### config.mk
export PLATFORM = asap7
export DESIGN_NAME = sat_counter
export DESIGN_NICKNAME = d
export VERILOG_FILES = /design/src/rtl/sat_counter.sv
export SDC_FILE = /design/constraint.sdc
export NUM_CORES = 1
export LEC_CHECK = 0
export BUFFER_PORTS_ARGS = -buffer_cell BUFx2_ASAP7_75t_R
export CORE_UTILIZATION = 50
export CORNER = TC
export DETAILED_ROUTE_END_ITERATION = 16
export GPL_TIMING_DRIVEN = 0
export PLACE_DENSITY_LB_ADDON = 0.05
export SLEW_MARGIN = 20
export SYNTH_ARGS = -nofsm -noshare
export SYNTH_HDL_FRONTEND = slang
export SYNTH_SLANG_ARGS = --single-unit
### constraint.sdc
# times in ps, capacitances in fF
create_clock -name clk -period 330 [get_ports clk]
set_clock_uncertainty 5 [all_clocks]
set_input_delay 16.5 -clock clk [delete_from_list [all_inputs] [get_ports clk]]
set_output_delay 16.5 -clock clk [all_outputs]
set_load 2 [all_outputs]
### src/rtl/sat_counter.sv
// Saturating up-counter with synchronous clear; clear beats increment.
module sat_counter #(
    parameter int W = 16
) (
    input  logic         clk,
    input  logic         rst_n,
    input  logic         inc,
    input  logic         clr,
    output logic [W-1:0] count
);

    always_ff @(posedge clk or negedge rst_n) begin
        if (!rst_n) begin
            count <= '0;
        end else if (clr) begin
            count <= '0;
        end else if (inc && (count != '1)) begin
            count <= count + W'(1);
        end
    end

endmodule

==> metrics.txt, run 1 <==
Leak=11.9 nW; Area Overhead vs Synth=30.4%; I/O Pins=20; Initial Util=52.4%; core area=24.1 sq um; Resize count post-CTS=0; Max Fclk=3360 MHz; setup violators final=0; # rows=18; Slew Viols, Final=0; vias in the first global route=936; worst vdd ir=2.03 mV; setup slack on the worst flop-to-flop path=32 ps; Post-Syn Instances=93; leading cell type in the layout, fill and taps excluded=BUFx2; Power Total=0.0000800 W; number of CTS-inserted buffers=3; clk slew on worst S/H paths=28 ps; final net count=141; via count=936; top flop regs=count: 16 flops; max reg flops=16; Reg with most FFs=count; Yosys warning total=1; initial drt markers=35; PD cells=4850 nW/um^2; Synth Register Bits=16; first-pass GRT wire length=387 um; commonest cells after routing, fill and taps aside=BUFx2, INVx1, DFFASRHQNx1, TIEHIx1, AND3x1; CTS max path bufs=2; M3 wire length=120 um; post-route ant nets=0; grt ovf=0; WL M4=22 um; CTS root buffer=BUFx2; share of layout cells above drive strength 1=30.1%; CTS tree=done; worst-path fanout max=7; Final Cycle Share=90.2%; arrival time of the worst setup path=317 ps; RSZ-0062 raised after global routing=false; status=complete, no violations; largest net degree at the start of global routing=17; total wire length=228 um; wire per inst=1.33 um; H-tree levels=1; Hold Path Class=in2reg; Die Width=7.03 um; GRT Util Overall=6.07%; clock sink total=16; die area=49.4 sq um; Cell Area, Synth=12.6 sq um; GP Congestion=0.523; Final Hold Fails=0; post-route DRC violation count=0; diodes inserted=0; syn avg cell area=0.136 sq um; Skew-Pair Late Insertion Delay=43 ps; Finished Core Util=68.3%; Yosys cell types=23; Port Buffers=19; Pre-Repair DR Iteration Count=3; die height=7.03 um; Period minus WS final=298 ps; multi-input logic area=5.53 sq um; Fill cells=132; CP Launch Type=flop; max-capacitance violation count=0; crit end category=flop; Crit path required time=350 ps; Sequential Area=6.07 sq um; setup TNS=0 ps; wl on M2=77 um; vias per cell=5.44; critical path class=reg2reg; Slew HR=78.9%; sequential area share after synthesis=48.0%; Tightest Pin Transition=67.6 ps; hpwl dp=185 um
==> report_power, final <==
| group | total (W) | internal, W | switching [W] | leakage, nW |
|---|---|---|---|---|
| sequential | 0.0000329 | 0.0000323 | 0.000000632 | 2.27 |
| clock | 0.0000373 | 0.0000195 | 0.0000178 | 0.443 |
| combinational | 0.00000981 | 0.00000357 | 0.00000623 | 9.19 |
| total | 0.0000800 | 0.0000553 | 0.0000246 | 11.9 |
==> layout make-up <==
type	instances	share of cell area [%]
tie cells	16	4.24
inverters	18	4.77
repair buffers	24	10.6
well taps	36	6.37
flip-flops and latches	16	36.8
clock buffers	4	2.39
multi-input cells	56	33.5
plain buffers	2	1.33
==> per-stage QoR <==
stage	cell area (sq um)	hold WS (ps)	cells	worst slack, ps
after floorplan	13.3	-9.66	108	44.7
after global placement	15.7	21.7	163	35.8
after detailed placement	15.7	22.1	163	34.3
after CTS	16.5	8.29	172	34.0
after global routing	16.5	8.18	172	25.7
final	16.5	8.81	172	32.3
==> metal layers <==
| metal | vias up | global-route usage (%) | share of wire, % |
|---|---|---|---|
| M1 | 374 | - | - |
| M2 | 494 | 11.3 | 34 |
| M3 | 55 | 13.4 | 53 |
| M4 | 13 | 2.44 | 9.6 |
| M5 | 0 | 2.50 | 3.9 |
| M6 | 0 | 0 | 0 |
| M7 | - | 0 | 0 |
==> cell usage after synthesis <==
cell type	number	share of area, %
OR4x2	1	0.92
OR2x2	2	1.4
OR4x1	7	5.7
AO21x1	5	3.5
TIEHIx1	1	0.35
OA21x2	1	0.81
XNOR2x2	1	1.3
OA211x2	1	0.92
BUFx2	1	0.58
OAI21x1	4	3.7
NOR2x1	3	2.1
DFFASRHQNx1	16	48
AND3x1	8	5.5
AOI21x1	2	1.8
AOI211x1	1	1.4
OR3x2	1	0.81
OR3x1	7	4.8
NAND2x1	7	4.8
INVx1	18	6.2
XNOR2x1	1	1.4
AND2x2	3	2.1
BUFx6f	1	1.2
AND3x2	1	0.81
==> final timing paths <==
check | from | to | cells after the start
worst max-delay path | count[0] | count[10] | 6
worst min-delay path | clr | count[15] | 4
worst max register to register | count[0] | count[10] | 6
worst min register to register | count[15] | count[15] | 1
max in group asynchronous | rst_n | count[7] | 4
min in group asynchronous | rst_n | count[13] | 4
==> worst max-delay path, stage by stage (launching register included) <==
cell         delay (ps)
DFFASRHQNx1          65
BUFx6f               26
OR4x1                49
OR3x2                48
OR3x1                39
OR2x2                30
AOI211x1             16
==> cell families (layout without fill, tap and decap cells) <==
logic type	Yosys count	in the layout	synth area share (%)
AND/OR/NAND/NOR	40	40	29.0
buffers and inverters	20	48	7.96
flip-flops	16	16	48.0
AO/OA/AOI/OAI	14	14	12.1
XOR/XNOR	2	2	2.65
other	1	16	0.346
==> what timing repair did <==
action / in CTS / in global routing
setup buffers: 0 / 0
hold buffers: 5 / 0
endpoints found under the hold margin: 18 / 0
(Power assumes the default switching activity.)
==> inputs of run 2 (changes only) <==
--- a/config.mk
+++ b/config.mk
@@ -6,7 +6,7 @@
 export NUM_CORES = 1
 export LEC_CHECK = 0
 export BUFFER_PORTS_ARGS = -buffer_cell BUFx2_ASAP7_75t_R
-export CORE_UTILIZATION = 50
+export CORE_UTILIZATION = 54
 export CORNER = TC
 export DETAILED_ROUTE_END_ITERATION = 16
 export GPL_TIMING_DRIVEN = 0
==> run 2 against run 1 <==
- critical endpoint unchanged
- clock-buffer cell count shrank 1
- via count grew 3.4%
- hold slack lost 8.1 ps
- core utilization grew 5.1 points
- critical path depth shrank 1
- die area shrank 5.3%
- sequential power is essentially flat
- fmax grew 0.92%
- highest routed layer unchanged
- first-iteration DRC count shrank 71%
- wire length shrank 0.44%
- total power shrank 15%
- non-clock buffer count shrank 1
==> metrics.txt, run 2 (same netlist as run 1, synthesis figures left out) <==
die height=6.84 um (was 7.03 um); Finished Layout Cells=168 (was 172); CTS root buffer=BUFx2 (unchanged); diodes inserted=0 (unchanged); Crit path required time=349 ps (was 350 ps); largest net degree at the start of global routing=17 (unchanged); placed insts=161 (was 163); die area=46.8 sq um (was 49.4 sq um); grt ovf=0 (unchanged); total wire length=227 um (was 228 um); Pre-Repair DR Iteration Count=2 (was 3); Tightest Pin Transition=69.0 ps (was 67.6 ps); worst vdd ir=1.62 mV (was 2.03 mV); Max Fclk=3390 MHz (was 3360 MHz); crit end category=flop (unchanged); post-route DRC violation count=0 (unchanged); Max Used Layer=M5 (unchanged); vias per cell=5.76 (was 5.44); Die Width=6.84 um (was 7.03 um); share of layout cells above drive strength 1=29.1% (was 30.1%); core area=22.1 sq um (was 24.1 sq um); GP Congestion=0.528 (was 0.523); leading cell type in the layout, fill and taps excluded=BUFx2 (unchanged); max-capacitance violation count=0 (unchanged); # rows=17 (was 18); M3 wire length=115 um (was 120 um); WL M4=22 um (unchanged); top flop regs=count: 16 flops (unchanged); status=complete, no violations (unchanged); max reg flops=16 (unchanged); Initial Util=57.3% (was 52.4%); Power Total=0.0000683 W (was 0.0000800 W); H-tree levels=1 (unchanged); Slew Viols, Final=0 (unchanged); PD cells=4220 nW/um^2 (was 4850 nW/um^2); critical path class=reg2reg (unchanged); Resize count post-CTS=0 (unchanged); GRT Util Overall=6.68% (was 6.07%); Leak=11.6 nW (was 11.9 nW); wl on M2=76 um (was 77 um); setup TNS=0 ps (unchanged); clk slew on worst S/H paths=26 ps (was 28 ps); Skew-Pair Late Insertion Delay=43 ps (about the same); RSZ-0062 raised after global routing=false (unchanged); post-route ant nets=0 (unchanged); Slew HR=78.4% (was 78.9%); I/O Pins=20 (unchanged); Area Overhead vs Synth=28.0% (was 30.4%); via count=968 (was 936); Finished Core Util=73.4% (was 68.3%); commonest cells after routing, fill and taps aside=BUFx2, INVx1, DFFASRHQNx1, TIEHIx1, AND3x1 (unchanged); CTS tree=done (unchanged); clock sink total=16 (unchanged); number of CTS-inserted buffers=3 (unchanged); wire per inst=1.35 um (was 1.33 um); initial drt markers=10 (was 35); Final Hold Fails=0 (unchanged); vias in the first global route=901 (was 936); Final Cycle Share=89.4% (was 90.2%); final net count=140 (was 141); worst-path fanout max=6 (was 7); first-pass GRT wire length=377 um (was 387 um); Port Buffers=19 (unchanged); arrival time of the worst setup path=314 ps (was 317 ps); setup violators final=0 (unchanged); Hold Path Class=in2async (was in2reg); CTS max path bufs=2 (unchanged); CP Launch Type=flop (unchanged); Period minus WS final=295 ps (was 298 ps); Reg with most FFs=count (unchanged); hpwl dp=171 um (was 185 um)
-- run 2: power by group --
part	switching [W]	internal, W	total (W)
clock network	0.0000162	0.00000946	0.0000257
registers	0.000000623	0.0000323	0.0000329
logic	0.00000629	0.00000342	0.00000972
total	0.0000231	0.0000452	0.0000683
-- run 2: timing repair --
item / 4_1_cts / 5_1_grt
endpoints found under the hold margin: 18 / 0
hold buffers: 4 / 0
setup buffers: 0 / 0
-- run 2: cell type report --
cell class                      instances  area (sq um)
Buffer                                  2         0.219
Clock buffer                            3         0.219
Fill cell                             117          5.88
Inverter                               18         0.787
Multi-Input combinational cell         56          5.53
Sequential cell                        16          6.07
Tap cell                               34         0.991
Tie cell                               16         0.700
Timing Repair Buffer                   23          1.68
-- run 2: stage by stage --
| stage | hold slack, ps | setup WS (ps) | area (sq um) |
|---|---|---|---|
| final | 0.687 | 35.0 | 16.2 |
| after global routing | 2.29 | 27.7 | 16.2 |
| after CTS | 1.96 | 36.8 | 16.2 |
| after detailed placement | 21.7 | 35.4 | 15.7 |
| after global placement | 21.5 | 35.6 | 15.7 |
| after floorplan | -9.66 | 44.7 | 13.3 |
-- run 2: critical path, stage by stage, from the launching register on --
cell and delay, ps:
DFFASRHQNx1 80, OR4x1 58, OR3x2 48, OR3x1 39
OR2x2 29, AOI211x1 15
-- run 2: path summary, 6_finish.rpt --
kind                            from   endpoint  slack [ps]  cells past startpoint
hold / removal                 rst_n  count[13]         0.7                      3
max in group asynchronous      rst_n   count[4]         297                      3
hold reg to reg            count[15]  count[15]          58                      1
setup reg to reg            count[1]  count[10]          35                      5
setup / recovery            count[1]  count[10]          35                      5
min in group clk                 clr  count[15]          11                      4
-- run 2: per-layer routing --
layer	GRT usage [%]	vias to the layer above
M6	0	0
M7	0	-
M3	13.4	64
M2	13.5	521
M1	-	371
M5	3.32	0
M4	2.67	12
==> inputs of run 3 (changes only) <==
--- a/config.mk
+++ b/config.mk
@@ -6,11 +6,11 @@
 export NUM_CORES = 1
 export LEC_CHECK = 0
 export BUFFER_PORTS_ARGS = -buffer_cell BUFx2_ASAP7_75t_R
-export CORE_UTILIZATION = 54
+export CORE_UTILIZATION = 43
 export CORNER = TC
 export DETAILED_ROUTE_END_ITERATION = 16
 export GPL_TIMING_DRIVEN = 0
-export PLACE_DENSITY_LB_ADDON = 0.05
+export PLACE_DENSITY = 0.66
 export SLEW_MARGIN = 20
 export SYNTH_ARGS = -nofsm -noshare
 export SYNTH_HDL_FRONTEND = slang
==> run 3 against run 2 <==
- cell count increased by 3.6%
- combinational power increased by 2.2%
- clock-buffer cell count up 1
- highest routed layer unchanged
- cell area grew 2.3%
- total power is 18% higher
- non-clock buffer count up 1
- core utilization decreased by 13 points
==> metrics.txt, run 3 (same netlist as run 1, synthesis figures left out) <==
status=complete, no violations (unchanged); diodes inserted=0 (unchanged); hpwl dp=186 um (was 171 um); commonest cells after routing, fill and taps aside=BUFx2, INVx1, DFFASRHQNx1, TIEHIx1, AND3x1 (unchanged); Crit path required time=350 ps (was 349 ps); Pre-Repair DR Iteration Count=2 (unchanged); top flop regs=count: 16 flops (unchanged); Slew Viols, Final=0 (unchanged); CP top delay family=simple AND/OR/NAND/NOR gates (unchanged); hold_ws=7.85 ps (was 0.687 ps); GRT Util Overall=5.55% (was 6.68%); R2R depth=6 (was 5); Final Cycle Share=90.1% (was 89.4%); RSZ-0062 raised after global routing=false (unchanged); setup TNS=0 ps (unchanged); vias in the first global route=959 (was 901); GP Congestion=0.469 (was 0.528); core area=27.4 sq um (was 22.1 sq um); Crit-path slowest cell=DFFASRHQNx1 (unchanged); Port Buffers=19 (unchanged); final net count=141 (was 140); Pint=0.0000553 W (was 0.0000452 W); clk slew on worst S/H paths=29 ps (was 26 ps); Leak=11.9 nW (was 11.6 nW); max-capacitance violation count=0 (unchanged); leading cell type in the layout, fill and taps excluded=BUFx2 (unchanged); M3 wire length=125 um (was 115 um); Reg power frac=40.9% (was 48.2%); via count=963 (was 968); initial drt markers=37 (was 10); Die Width=7.42 um (was 6.84 um); Sw Ratio=31.1% (was 33.8%); CP Launch Type=flop (unchanged); CTS max path bufs=2 (unchanged); max reg flops=16 (unchanged); max incr delay on CP=64 ps (was 80 ps); largest net degree at the start of global routing=17 (unchanged); Slew HR=78.3% (was 78.4%); share of total power in combinational logic=12.4% (was 14.2%); critical path class=reg2reg (unchanged); setup violators final=0 (unchanged); number of CTS-inserted buffers=3 (unchanged); arrival time of the worst setup path=317 ps (was 314 ps); Resize count post-CTS=0 (unchanged); switching pwr=0.0000250 W (was 0.0000231 W); PD cells=4860 nW/um^2 (was 4220 nW/um^2); Period minus WS final=297 ps (was 295 ps); crit path capture=count[10] (unchanged); Area Overhead vs Synth=30.9% (was 28.0%); clock sink total=16 (unchanged); CP Cell Sequence=BUFx6f, OR4x1, OR3x2, OR3x1, OR2x2, AOI211x1 (was OR4x1, OR3x2, OR3x1, OR2x2, AOI211x1); worst path bufs/invs=1 (was 0); Skew-Pair Late Insertion Delay=44 ps (was 43 ps); CTS root buffer=BUFx2 (unchanged); post-route DRC violation count=0 (unchanged); Hold Path Class=in2reg (was in2async); first-pass GRT wire length=408 um (was 377 um); Initial Util=46.1% (was 57.3%); wl on M2=80 um (was 76 um); share of layout cells above drive strength 1=30.1% (was 29.1%); die height=7.42 um (was 6.84 um); I/O Pins=20 (unchanged); Reg with most FFs=count (unchanged); die area=55.1 sq um (was 46.8 sq um); Worst R2R End=count[10] (unchanged); wire per inst=1.36 um (was 1.35 um); Clock power frac=46.7% (was 37.6%); Max Fclk=3360 MHz (was 3390 MHz); H-tree levels=1 (unchanged); WL M4=23 um (was 22 um); worst-path fanout max=7 (was 6); CP Depth=6 (was 5); FF-to-FF Start=count[0] (was count[1]); Critical Path Start=count[0] (was count[1]); Tightest Pin Transition=69.6 ps (was 69.0 ps); post-route ant nets=0 (unchanged); vias per cell=5.53 (was 5.76); total wire length=237 um (was 227 um); Final Hold Fails=0 (unchanged); # rows=19 (was 17); grt ovf=0 (unchanged); worst vdd ir=2.41 mV (was 1.62 mV); crit end category=flop (unchanged); Fill cells=151 (was 117); setup slack on the worst flop-to-flop path=33 ps (was 35 ps); CTS tree=done (unchanged)
==> run 3: cell types whose count changed in the layout (fill, tap and decap cells not counted), sizes merged <==
cell and change:
BUF +2
==> run 3: layout make-up <==
type / count / area [sq um] / share of cell area [%]
multi-input cells: 56 / 5.53 / 33.4
clock buffers: 4 / 0.394 / 2.38
tie cells: 16 / 0.700 / 4.23
flip-flops and latches: 16 / 6.07 / 36.7
well taps: 38 / 1.11 / 6.70
inverters: 18 / 0.787 / 4.76
plain buffers: 2 / 0.219 / 1.32
repair buffers: 24 / 1.75 / 10.6
==> run 3: how the worst min path moves through the flow <==
stage / from / depth (start not counted) / endpoint / slack, ps
3_5_place_dp: rst_n / 1 / count[14] / 22
6_report: clr / 4 / count[15] / 8
3_3_place_gp: rst_n / 1 / count[14] / 22
5_1_grt: clr / 4 / count[15] / 8
4_1_cts: clr / 4 / count[15] / 8
2_1_floorplan: rst_n / 0 / count[0] / -10
==> run 3: what timing repair did <==
item | 4_1_cts | 5_1_grt
endpoints found under the hold margin | 18 | 0
hold buffers | 5 | 0
setup buffers | 0 | 0
==> run 3: tightest hold or removal path, cell delays in order <==
cell	delay, ps
BUFx2	13
BUFx2	17
BUFx2	20
AOI21x1	8
==> run 3: stage by stage <==
stage | power [W] | setup slack [ps] | instances | utilization, % | cell area, sq um
2_1_floorplan | 0.0000398 | 44.7 | 108 | - | 13.3
3_3_place_gp | 0.0000427 | 35.9 | 165 | 57.6 | 15.8
3_5_place_dp | 0.0000428 | 36.2 | 165 | 57.6 | 15.8
4_1_cts | 0.0000808 | 34.5 | 174 | 60.3 | 16.5
5_1_grt | 0.0000829 | 25.6 | 174 | 60.3 | 16.5
6_report | 0.0000803 | 32.5 | 174 | 60.3 | 16.5
==> run 3: power by group through the flow <==
stage	clock network, W	registers (W)	logic (W)
4_1_cts	0.0000381	0.0000329	0.00000986
2_1_floorplan	0	0.0000339	0.00000586
6_report	0.0000375	0.0000329	0.00000993
3_5_place_dp	0	0.0000340	0.00000885
5_1_grt	0.0000394	0.0000329	0.0000106
3_3_place_gp	0	0.0000340	0.00000871
==> run 3: metal layers <==
| layer | GRT usage, % | part of all wire (%) | vias up |
|---|---|---|---|
| M7 | 0 | 0 | - |
| M6 | 0 | 0 | 0 |
| M5 | 2.07 | 3.4 | 0 |
| M4 | 1.81 | 9.7 | 15 |
| M3 | 12.1 | 53 | 65 |
| M2 | 11.0 | 34 | 508 |
| M1 | - | - | 375 |
